## config.mk

```make
export PLATFORM = asap7
export DESIGN_NAME = gesture_power_ctrl_param
export DESIGN_NICKNAME = d
export VERILOG_FILES = /design/src/rtl/gesture_pkg.sv /design/src/rtl/gesture_power_ctrl_param_long_press_detect.sv /design/src/rtl/gesture_power_ctrl_param.sv
export SDC_FILE = /design/constraint.sdc
export NUM_CORES = 1
export LEC_CHECK = 0
export BUFFER_PORTS_ARGS = -buffer_cell BUFx2_ASAP7_75t_R
export CAP_MARGIN = 25
export CORE_MARGIN = 1
export CORE_UTILIZATION = 56
export CORNER = TC
export CTS_BUF_LIST = BUFx16f_ASAP7_75t_R
export CTS_CLUSTER_DIAMETER = 50
export DETAILED_ROUTE_END_ITERATION = 8
export GPL_TIMING_DRIVEN = 0
export PLACE_DENSITY = 0.78
export RECOVER_POWER = 25
export SLEW_MARGIN = 20
export SYNTH_ARGS = -nofsm -noshare
export SYNTH_HDL_FRONTEND = slang
export SYNTH_SLANG_ARGS = --single-unit
```

## constraint.sdc

```tcl
# times in ps, capacitances in fF
create_clock -name clk -period 389 [get_ports clk]
set_input_delay 77.8 -clock clk [delete_from_list [all_inputs] [get_ports clk]]
set_output_delay 77.8 -clock clk [all_outputs]
set_load 0.5 [all_outputs]
```

## src/rtl/gesture_pkg.sv

```systemverilog
// Shared types and default parameter values for the gesture power controller.
`timescale 1ns/1ps
package gesture_pkg;

  // FSM encoding: idle, waiting for right key (power-on), waiting for left key (power-off)
  typedef enum logic [1:0] {
    ST_IDLE      = 2'd0,
    ST_ON_ARMED  = 2'd1,
    ST_OFF_ARMED = 2'd2
  } gesture_state_t;

  localparam int unsigned DEF_CLK_HZ            = 100_000_000;
  localparam int unsigned DEF_SEC_W             = 4;
  localparam int unsigned DEF_DEFAULT_SEC       = 5;
  localparam int unsigned DEF_LONG_PRESS_CYCLES = 300_000_000;

  // Bits needed to count 0..n-1; never less than one bit.
  function automatic int unsigned cnt_width(input int unsigned n);
    return (n > 32'd1) ? $clog2(n) : 32'd1;
  endfunction

endpackage

```

## src/rtl/gesture_power_ctrl_param_long_press_detect.sv

```systemverilog
// Long-press detector: counts consecutive high cycles of a key and emits a
// single-cycle toggle on the LONG_PRESS_CYCLES-th one, then locks until release.
`timescale 1ns/1ps
module long_press_detect
  import gesture_pkg::*;
#(
  parameter int unsigned LONG_PRESS_CYCLES = DEF_LONG_PRESS_CYCLES
) (
  input  logic clk,
  input  logic rst_n,
  input  logic i_key,
  output logic o_toggle
);

  localparam int unsigned   CW       = cnt_width(LONG_PRESS_CYCLES);
  localparam logic [CW-1:0] HOLD_MAX = CW'(LONG_PRESS_CYCLES - 32'd1);

  logic [CW-1:0] r_hold_cnt;
  logic          r_lock;
  logic          w_hit;

  // The counter value equals (high cycles so far - 1), so a match fires during
  // the LONG_PRESS_CYCLES-th high cycle and the caller acts on the next edge.
  assign w_hit    = i_key && !r_lock && (r_hold_cnt == HOLD_MAX);
  assign o_toggle = w_hit;

  // Hold counter and lock: clear on release, saturate and lock after a hit.
  always_ff @(posedge clk or negedge rst_n) begin
    if (!rst_n) begin
      r_hold_cnt <= {CW{1'b0}};
      r_lock     <= 1'b0;
    end else if (!i_key) begin
      r_hold_cnt <= {CW{1'b0}};
      r_lock     <= 1'b0;
    end else if (w_hit) begin
      r_lock     <= 1'b1;
    end else if (r_hold_cnt != HOLD_MAX) begin
      r_hold_cnt <= r_hold_cnt + CW'(1'b1);
    end else begin
      r_hold_cnt <= r_hold_cnt;
    end
  end

endmodule

```

## src/rtl/gesture_power_ctrl_param.sv

```systemverilog
// Gesture power controller: left->right powers on, right->left powers off,
// each within a window of S seconds; a long press of power_key toggles power.
`timescale 1ns/1ps
module gesture_power_ctrl_param
  import gesture_pkg::*;
#(
  parameter int unsigned CLK_HZ            = DEF_CLK_HZ,
  parameter int unsigned SEC_W             = DEF_SEC_W,
  parameter int unsigned DEFAULT_SEC       = DEF_DEFAULT_SEC,
  parameter int unsigned LONG_PRESS_CYCLES = DEF_LONG_PRESS_CYCLES
) (
  input  logic             clk,
  input  logic             reset,
  input  logic             left_key,
  input  logic             right_key,
  input  logic             power_key,
  input  logic [SEC_W-1:0] timeout_sec,
  output logic             power_state,
  output logic             gesture_busy,
  output logic [SEC_W-1:0] countdown_sec,
  output logic             gesture_done,
  output logic             timeout_pulse
);

  localparam int unsigned      PW        = cnt_width(CLK_HZ);
  localparam logic [PW-1:0]    PRESC_MAX = PW'(CLK_HZ - 32'd1);
  localparam logic [PW-1:0]    PRESC_0   = {PW{1'b0}};
  localparam logic [SEC_W-1:0] SEC_DEF   = SEC_W'(DEFAULT_SEC);
  localparam logic [SEC_W-1:0] SEC_0     = {SEC_W{1'b0}};
  localparam logic [SEC_W-1:0] SEC_1     = SEC_W'(1'b1);

  gesture_state_t   r_state;
  gesture_state_t   w_state_nxt;
  logic             r_left_prev;
  logic             r_right_prev;
  logic [PW-1:0]    r_presc;
  logic [SEC_W-1:0] r_sec;
  logic             r_power;
  logic             r_busy;
  logic             r_done;
  logic             r_tmo;

  logic             w_left_rise;
  logic             w_right_rise;
  logic             w_toggle;
  logic [SEC_W-1:0] w_window;
  logic             w_armed;
  logic             w_arm_on;
  logic             w_arm_off;
  logic             w_complete;
  logic             w_restart;
  logic             w_expire;
  logic [PW-1:0]    w_presc_nxt;
  logic [SEC_W-1:0] w_sec_nxt;
  logic             w_power_nxt;
  logic             w_done_nxt;
  logic             w_tmo_nxt;

  long_press_detect #(
    .LONG_PRESS_CYCLES(LONG_PRESS_CYCLES)
  ) u_long_press (
    .clk     (clk),
    .rst_n   (reset),
    .i_key   (power_key),
    .o_toggle(w_toggle)
  );

  // Previous-value registers reset high so a key held through reset is not an edge.
  always_ff @(posedge clk or negedge reset) begin
    if (!reset) begin
      r_left_prev  <= 1'b1;
      r_right_prev <= 1'b1;
    end else begin
      r_left_prev  <= left_key;
      r_right_prev <= right_key;
    end
  end

  assign w_left_rise  = left_key  && !r_left_prev;
  assign w_right_rise = right_key && !r_right_prev;
  assign w_window     = (timeout_sec == SEC_0) ? SEC_DEF : timeout_sec;

  // Event decode shared by the next-state and output processes.
  assign w_armed    = (r_state == ST_ON_ARMED) || (r_state == ST_OFF_ARMED);
  assign w_arm_on   = (r_state == ST_IDLE) && w_left_rise && !w_right_rise && !r_power && !w_toggle;
  assign w_arm_off  = (r_state == ST_IDLE) && w_right_rise && !w_left_rise && r_power && !w_toggle;
  assign w_complete = ((r_state == ST_ON_ARMED) && w_right_rise) ||
                      ((r_state == ST_OFF_ARMED) && w_left_rise);
  assign w_restart  = ((r_state == ST_ON_ARMED) && w_left_rise) ||
                      ((r_state == ST_OFF_ARMED) && w_right_rise);
  // Window closes at the prescaler wrap that would take the seconds counter below 1.
  assign w_expire   = w_armed && (r_presc == PRESC_MAX) && (r_sec <= SEC_1);

  // FSM state register.
  always_ff @(posedge clk or negedge reset) begin
    if (!reset) begin
      r_state <= ST_IDLE;
    end else begin
      r_state <= w_state_nxt;
    end
  end

  // FSM next state; priority in armed states is toggle > completion > restart > timeout.
  always_comb begin
    w_state_nxt = r_state;
    case (r_state)
      ST_IDLE: begin
        if (w_arm_on) begin
          w_state_nxt = ST_ON_ARMED;
        end else if (w_arm_off) begin
          w_state_nxt = ST_OFF_ARMED;
        end else begin
          w_state_nxt = ST_IDLE;
        end
      end
      ST_ON_ARMED, ST_OFF_ARMED: begin
        if (w_toggle || w_complete) begin
          w_state_nxt = ST_IDLE;
        end else if (w_restart) begin
          w_state_nxt = r_state;
        end else if (w_expire) begin
          w_state_nxt = ST_IDLE;
        end else begin
          w_state_nxt = r_state;
        end
      end
      default: begin
        w_state_nxt = ST_IDLE;
      end
    endcase
  end

  // FSM outputs: next power, pulses, prescaler and seconds counter values.
  always_comb begin
    w_power_nxt = r_power;
    w_done_nxt  = 1'b0;
    w_tmo_nxt   = 1'b0;
    w_presc_nxt = PRESC_0;
    w_sec_nxt   = SEC_0;
    case (r_state)
      ST_IDLE: begin
        if (w_toggle) begin
          w_power_nxt = !r_power;
        end else if (w_arm_on || w_arm_off) begin
          w_sec_nxt   = w_window;
        end else begin
          w_sec_nxt   = SEC_0;
        end
      end
      ST_ON_ARMED, ST_OFF_ARMED: begin
        if (w_toggle) begin
          w_power_nxt = !r_power;
        end else if (w_complete) begin
          w_power_nxt = (r_state == ST_ON_ARMED);
          w_done_nxt  = 1'b1;
        end else if (w_restart) begin
          w_sec_nxt   = w_window;
        end else if (w_expire) begin
          w_tmo_nxt   = 1'b1;
        end else if (r_presc == PRESC_MAX) begin
          w_sec_nxt   = r_sec - SEC_1;
        end else begin
          w_sec_nxt   = r_sec;
          w_presc_nxt = r_presc + PW'(1'b1);
        end
      end
      default: begin
        w_power_nxt = r_power;
      end
    endcase
  end

  // Output and counter registers; all externally visible values come from here.
  always_ff @(posedge clk or negedge reset) begin
    if (!reset) begin
      r_power <= 1'b0;
      r_busy  <= 1'b0;
      r_done  <= 1'b0;
      r_tmo   <= 1'b0;
      r_presc <= PRESC_0;
      r_sec   <= SEC_0;
    end else begin
      r_power <= w_power_nxt;
      r_busy  <= (w_state_nxt != ST_IDLE);
      r_done  <= w_done_nxt;
      r_tmo   <= w_tmo_nxt;
      r_presc <= w_presc_nxt;
      r_sec   <= w_sec_nxt;
    end
  end

  assign power_state   = r_power;
  assign gesture_busy  = r_busy;
  assign countdown_sec = r_sec;
  assign gesture_done  = r_done;
  assign timeout_pulse = r_tmo;

endmodule

```

==> results of run 1 <==
[per-layer routing]
metal / up-vias / GRT usage, % / share of wire (%)
M1: 1430 / - / -
M2: 2167 / 20.2 / 39
M3: 186 / 16.6 / 50
M4: 16 / 1.92 / 8.6
M5: 0 / 2.23 / 1.5
M6: 0 / 0 / 0
M7: - / 0 / 0
[worst min path at each step]
| stage | endpoint | slack (ps) | cells after the start |
|---|---|---|---|
| floorplan | r_left_prev | 51 | 0 |
| global placement | countdown_sec[3] | 57 | 1 |
| detailed placement | countdown_sec[3] | 57 | 1 |
| CTS | r_left_prev | 35 | 1 |
| global route | r_left_prev | 34 | 1 |
| finish | r_left_prev | 36 | 1 |
[sequential cells by signal, summed over array words and instances, names as in the netlist]
name and flops:
countdown_sec 4, gesture_busy 1, gesture_done 1, power_state 1
r_left_prev 1, r_presc 27, r_right_prev 1, r_state 2
timeout_pulse 1, u_long_press.r_hold_cnt 29, u_long_press.r_lock 1
[cell usage in the layout, fill, tap and decap left out, types with 13 or more instances in the layout]
| cell | count |
|---|---|
| NAND2x1 | 31 |
| INVx1 | 30 |
| OAI21x1 | 16 |
| OR4x1 | 19 |
| OR3x1 | 32 |
| TIEHIx1 | 69 |
| NOR2x1 | 13 |
| OR2x2 | 18 |
| DFFASRHQNx1 | 69 |
| AND3x1 | 45 |
| AND2x2 | 17 |
| BUFx2 | 24 |
[synthesized netlist by cell type (all sizes together) (4+ instances only)]
cell type and number:
NOR3 4, DFFASRHQN 69, AOI22 4, AOI21 6, INV 30, NOR2 13, AO21 11, OR4 20
OR3 32, OA211 5, XNOR2 4, OR2 18, AND2 17, OR5 9, NAND2 31, OA21 5
XOR2 10, AND3 45, AND4 6, OAI21 16, BUF 13
[cells by family after synthesis]
| family | after synthesis |
|---|---|
| flip-flops | 69 |
| other | 1 |
| AO/OA/AOI/OAI | 49 |
| AND/OR/NAND/NOR | 196 |
| buffers and inverters | 43 |
| XOR/XNOR | 14 |
[what timing repair did]
| action | CTS | global route |
|---|---|---|
| resized for setup | 0 | 3 |
| hold buffers | 0 | 0 |
| setup endpoints to repair | 2 | 11 |
| gates cloned | 0 | 0 |
| pin swaps | 1 | 2 |
| setup buffers | 1 | 5 |
[cell type report]
type | instances | share of cell area (%)
well taps | 72 | 3.25
clock buffers | 9 | 4.47
repair buffers | 22 | 2.62
clock inverters | 7 | 0.767
plain buffers | 13 | 1.58
flip-flops and latches | 69 | 40.5
tie cells | 69 | 4.67
multi-input cells | 259 | 40.1
inverters | 30 | 2.03
[power by group]
group	switching (mW)	total [mW]	internal (mW)
Clock	0.0961	0.260	0.164
Combinational	0.0711	0.131	0.0604
Sequential	0.0107	0.153	0.142
[through the flow]
| step | TNS [ps] | hold slack [ps] | util [%] | setup slack [ps] |
|---|---|---|---|---|
| after floorplan | 0 | 51.1 | - | 9.99 |
| final | 0 | 35.7 | 67.6 | 10.8 |
| after global placement | -4.41 | 57.3 | 63.5 | -4.41 |
| after CTS | 0 | 35.2 | 67.1 | 1.47 |
| after global routing | 0 | 34.4 | 67.6 | 2.21 |
| after detailed placement | -7.29 | 57.4 | 63.5 | -7.29 |
[worst max-delay path, cell delays in order, from the launching register on]
cell and delay, ps:
DFFASRHQNx1 71, OR4x1 56, OR4x2 60, OR4x1 41
BUFx3 26, OR3x1 45, OR3x1 36, AO32x1 33
==> results.md, run 1 <==
* Crit start category: flip-flop
* Max Cap Viol at 0
* Final #Nets at slightly below 500
* Hold/Removal Path Class: primary input to flip-flop
* Layout cell share with drive strength beyond 1 at roughly 23%
* R2R depth at 7
* Final min period at 378 ps
* Simple-gate share of the synthesized area at around a third
* Fmax at about 2.6 GHz
* Starting density of the core at 56.9%
* Post-synthesis cell type count at 26
* FF-to-FF End: u_long_press.r_hold_cnt[27]
* First-pass GRT wire length at 1.55 mm
* Vias at ~3800
* DIE AREA at about 140 µm²
* M3 routed WL at between 400 and 500 µm
* Largest family of logic cells by synthesized area: simple AND/OR/NAND/NOR gates
* Power Density at approximately 8400 mW/mm²
* CTS tree: built
* Clk slew on worst S/H paths at roughly 11 ps
* Critical path peak fanout at 8
* H-tree depth at 3
* Status: completed
* Worst slew pin tran at ~310 ps
* Final hold viol count at 0
* Drt via density at between 6 and 7
* Hold_sp: left_key
* Reg area at approximately 26 µm²
* Primary FF master, synth: DFFASRHQNx1
* Footprint of the multi-input gates at 25.9 µm²
* Clock Skew at between 4 and 5 ps
* Ys async rst share at 100%
* Adder-cell share of the synthesized area at 0%
* Synth area leaders: DFFASRHQNx1 (48%), AND3x1 (7.2%), OR3x1 (5.1%)
* Syn Std Cell Area at between 50 and 60 µm²
* Routed length on M4 at a little under 80 µm
* Die height at 11.9 µm
* Crit. End Element: flip-flop
* WL M2 at 363 µm
* Post-Synthesis Cells at around 370
* CP startpoint: u_long_press.r_hold_cnt[3]
* Core area at 95.5 µm²
* Synth Register Bits at between 60 and 70
* Gp weighted congestion at around 0.55
* Top cell type's share of synthesized area at about half
* Leak at 46.2 nW
* XOR/XNOR Fraction of Synth Area at ~4.1%
* Clk buf depth at 2
* Type of the worst setup path: flip-flop to flip-flop
* GRT Total Usage at roughly 8.3%
* Final setup vio count at 0
* HPWL after detailed placement at 640 µm
* Vias in the first global route at approximately 3500
* Ant. Diodes at 0
* Rel. slew slack at 3.31%
* Die X-Extent at roughly 12 µm
* Compound-Gate Fraction of Synth Area at 10.1%
* Iteration-0 DRC Markers at approximately 130
* Seq/Total Area, Yosys at around 48%
* Area delta synth->final at 18.7%
* Arr. time, crit path at 417 ps
* Root buf cell: BUFx16f
* Placed inst area at 60.7 µm²
* Worst-skew pair later-pin latency at 47 ps
* Unrepaired setup endpoints after global routing: false
* Design Area, Final at about 65 µm²
* Dpl cells at 528
* Pin count of the biggest net entering global routing at 70
* Routed Antenna Nets at 0
* Dominant cell type by area after synthesis: DFFASRHQNx1
* Grt ovf at 0
* Fillers at ~500
* FF-to-FF Start: u_long_press.r_hold_cnt[3]
* Post-route insts no fill at 550
* Design Power at around 0.55 mW
* Detailed Routing Iterations Pass 1 at 3
* Io pins at 17
* Crit path to: u_long_press.r_hold_cnt[27]
* Worst Path Required at approximately 430 ps
* Post-Route WL at about 900 µm
* Final period util at 97.2%
* Row count at 36
* DRC errors left at 0
* Max-slew violations at 0
* PortBufs at 16
* Synth warnings at 1
* Peak supply drop at 4.98 mV
* Num CTS Buffers at 9
* R2R Setup Slk at about 11 ps
* Clk sinks at 69
* Routed WL per cell at approximately 1.7 µm
* Average cell area after synthesis at between 0.1 and 0.15 µm²
(Power assumes the default switching activity.)
==> run 2, diff against run 1 <==
--- a/config.mk
+++ b/config.mk
@@ -7,14 +7,13 @@
 export LEC_CHECK = 0
 export BUFFER_PORTS_ARGS = -buffer_cell BUFx2_ASAP7_75t_R
 export CAP_MARGIN = 25
-export CORE_MARGIN = 1
-export CORE_UTILIZATION = 56
+export CORE_UTILIZATION = 62
 export CORNER = TC
 export CTS_BUF_LIST = BUFx16f_ASAP7_75t_R
 export CTS_CLUSTER_DIAMETER = 50
 export DETAILED_ROUTE_END_ITERATION = 8
 export GPL_TIMING_DRIVEN = 0
-export PLACE_DENSITY = 0.78
+export PLACE_DENSITY = 0.82
 export RECOVER_POWER = 25
 export SLEW_MARGIN = 20
 export SYNTH_ARGS = -nofsm -noshare
==> constraint.sdc (replaced) <==
# times in ps, capacitances in fF
create_clock -name clk -period 410 [get_ports clk]
set_input_delay 82 -clock clk [delete_from_list [all_inputs] [get_ports clk]]
set_output_delay 82 -clock clk [all_outputs]
set_load 0.5 [all_outputs]
==> run 2 against run 1 <==
Compared with the run above: critical path type unchanged; first-iteration DRC count rose by 3.1%; cell area fell by 0.41%; largest cell class unchanged; hold slack improved by 4.6 ps; clock skew rose by 0.87 ps; via count fell by 1.1%; largest power group unchanged; critical path depth rose by 1; sequential power fell by 4%; register-to-register slack got worse by 5 ps; utilization rose by 7.8 points; cell count fell by 1.8%; die area fell by 8.1%; sequential cell count did not move.
==> results.md, run 2 (synthesized netlist as in run 1, its figures left out) <==
* Status: completed
* Final hold viol count at 0 (unchanged)
* Max-slew violations at 0 (unchanged)
* Clk slew on worst S/H paths at 11 ps (about the same)
* Crit. End Element: flip-flop
* Rel. slew slack at 1.59% (-1.7 points)
* Most frequent cells in the layout: DFFASRHQNx1 (69), TIEHIx1 (69), AND3x1 (45), OR3x1 (32), NAND2x1 (31)
* FF-to-FF End: r_presc[24]
* Unrepaired setup endpoints after global routing: false
* PortBufs at 16 (unchanged)
* Row count at 34 (-5.6%)
* Vias at 3757 (-1.1%)
* Hold Buf Count CTS at 0 (unchanged)
* Final min period at 404 ps (+25.6 ps)
* Drt via density at 6.96 (+0.73%)
* Die X-Extent at 11.4 µm (-4.1%)
* Worst Path Required at 439 ps (+11 ps)
* Dpl ws at 12.9 ps (+20.2 ps)
* Pin count of the biggest net entering global routing at 70 (unchanged)
* Vias in the first global route at 3511 (+1.5%)
* Peak supply drop at 3.69 mV (-26%)
* Io pins at 17 (unchanged)
* Starting density of the core at 63.8% (+6.9 points)
* Clk sinks at 69 (unchanged)
* Switching pwr at 0.178 mW (+0.23%)
* Reg with most FFs: u_long_press.r_hold_cnt
* Num CTS Buffers at 9 (unchanged)
* Routed Antenna Nets at 0 (unchanged)
* Max reg flops at 29 (unchanged)
* DRC errors left at 0 (unchanged)
* Core area at 85.3 µm² (-11%)
* Crit path to: r_presc[24]
* H-tree depth at 3 (unchanged)
* Combinational share of power at 22.6% (-1.5 points)
* Layout cell share with drive strength beyond 1 at 22.0% (-1.2 points)
* Final setup TNS at 0 ps (unchanged)
* Type of the worst setup path: flip-flop to flip-flop
* Final period util at 98.5% (+1.3 points)
* First-pass GRT wire length at 1.55 mm (-0.26%)
* Crit start category: flip-flop
* Power Density at 8220 mW/mm² (-2.6%)
* Post-Route WL at 904 µm (-1.7%)
* Root buf cell: BUFx16f
* Routed WL per cell at 1.67 µm (about the same)
* Clk buf depth at 2 (unchanged)
* Footprint of the multi-input gates at 25.9 µm² (about the same)
* GRT Total Usage at 9.21% (+0.88 points)
* Sw Ratio at 33.7% (+1.1 points)
* FF-to-FF Start: r_presc[1]
* Worst slew pin tran at 315 ps (+5.53 ps)
* Max Cap Viol at 0 (unchanged)
* Reg area at 26.2 µm² (unchanged)
* Worst-skew pair later-pin latency at 49 ps (about the same)
* Iteration-0 DRC Markers at 132 (+3.1%)
* HPWL after detailed placement at 635 µm (-0.80%)
* CTS tree: built
* Final setup vio count at 0 (unchanged)
* Die height at 11.4 µm (-4.1%)
* Fmax at 2.48 GHz (-6.3%)
* R2R Setup Slk at 6 ps (-5 ps)
* Hold/Removal Path Class: primary input to flip-flop
* Final #Nets at 476 (-1.2%)
* Area delta synth->final at 18.3%
* # resized after CTS at 0 (unchanged)
* CP startpoint: r_presc[1]
* R2R depth at 8 (+1)
* Setup slack after layout at 6.21 ps (-4.62 ps)
* Clock network fraction of design power at 49.6% (+1.8 points)
* DIE AREA at 129 µm² (-8.1%)
* Setup Buffers After CTS at 0 (-1)
* P_int at 0.350 mW (-4.5%)
* Critical path peak fanout at 10 (+2)
* Detailed Routing Iterations Pass 1 at 4 (+1)
* Gp weighted congestion at 0.538 (-2.0%)
* Leak at 45.3 nW (-1.9%)
* Ant. Diodes at 0 (unchanged)
* Grt ovf at 0 (unchanged)
* Seq pwr share at 27.7% (-0.4 points)
* Arr. time, crit path at 433 ps (+16 ps)
* Fillers at 416 (-17%)
* Clock Skew at 5.25 ps (+0.873 ps)
[run 2: cell types whose count changed in the layout (fill, tap and decap cells not counted)]
cell and change:
BUFx3 -8, INVx2 -4, INVx6 +3, BUFx2 +2
CKINVDCx5p33 +1, INVx3 +1, INVx4 -1, OR4x1 +1
OR4x2 -1
[run 2: layout make-up]
cell class	count	share of cell area [%]
timing repair buffer	16	1.81
sequential	69	40.7
tie	69	4.69
tap	68	3.08
multi-input combinational	259	40.3
buffer	13	1.54
inverter	30	2.04
clock buffer	9	4.49
clock inverter	7	1.43
[run 2: worst max-delay path, cell delays in order, from the launching register on]
cell,delay [ps]
DFFASRHQNx1,72
OR5x1,52
BUFx3,27
OR3x1,32
BUFx3,27
OR4x1,59
OR4x1,54
XOR2x2,38
AND2x2,19
[run 2: through the flow]
stage / hold slack [ps] / util, % / cell area [µm²] / power, mW / instances
after CTS: 39.6 / 75.5 / 64.3 / 0.530 / 540
final: 40.3 / 75.4 / 64.3 / 0.529 / 540
after floorplan: 55.2 / - / 57.4 / 0.244 / 440
after global placement: 57.5 / 71.0 / 60.5 / 0.266 / 524
after detailed placement: 58.5 / 71.0 / 60.5 / 0.268 / 524
after global routing: 39.3 / 75.4 / 64.3 / 0.544 / 540
[run 2: how the worst min path moves through the flow]
stage / from / endpoint / slack, ps / cells after the start
2_1_floorplan: countdown_sec[3] / countdown_sec[3] / 55 / 1
3_3_place_gp: countdown_sec[3] / countdown_sec[3] / 58 / 1
3_5_place_dp: countdown_sec[3] / countdown_sec[3] / 59 / 1
4_1_cts: right_key / r_right_prev / 40 / 1
5_1_grt: left_key / r_left_prev / 39 / 1
6_report: left_key / r_left_prev / 40 / 1
[run 2: metal layers]
layer  GRT usage (%)  up-vias  wire length (µm)
M7                 0        -                 0
M3              19.0      226               469
M5              2.02        0                13
M1                 -     1418                 -
M6                 0        0                 0
M4              2.43       23                91
M2              21.6     2090               330
[run 2: power by group through the flow]
stage	sequential [mW]	clock [mW]	combinational [mW]
4_1_cts	0.147	0.263	0.120
3_5_place_dp	0.149	0	0.119
3_3_place_gp	0.149	0	0.118
5_1_grt	0.148	0.270	0.126
2_1_floorplan	0.147	0	0.0967
6_report	0.147	0.262	0.120
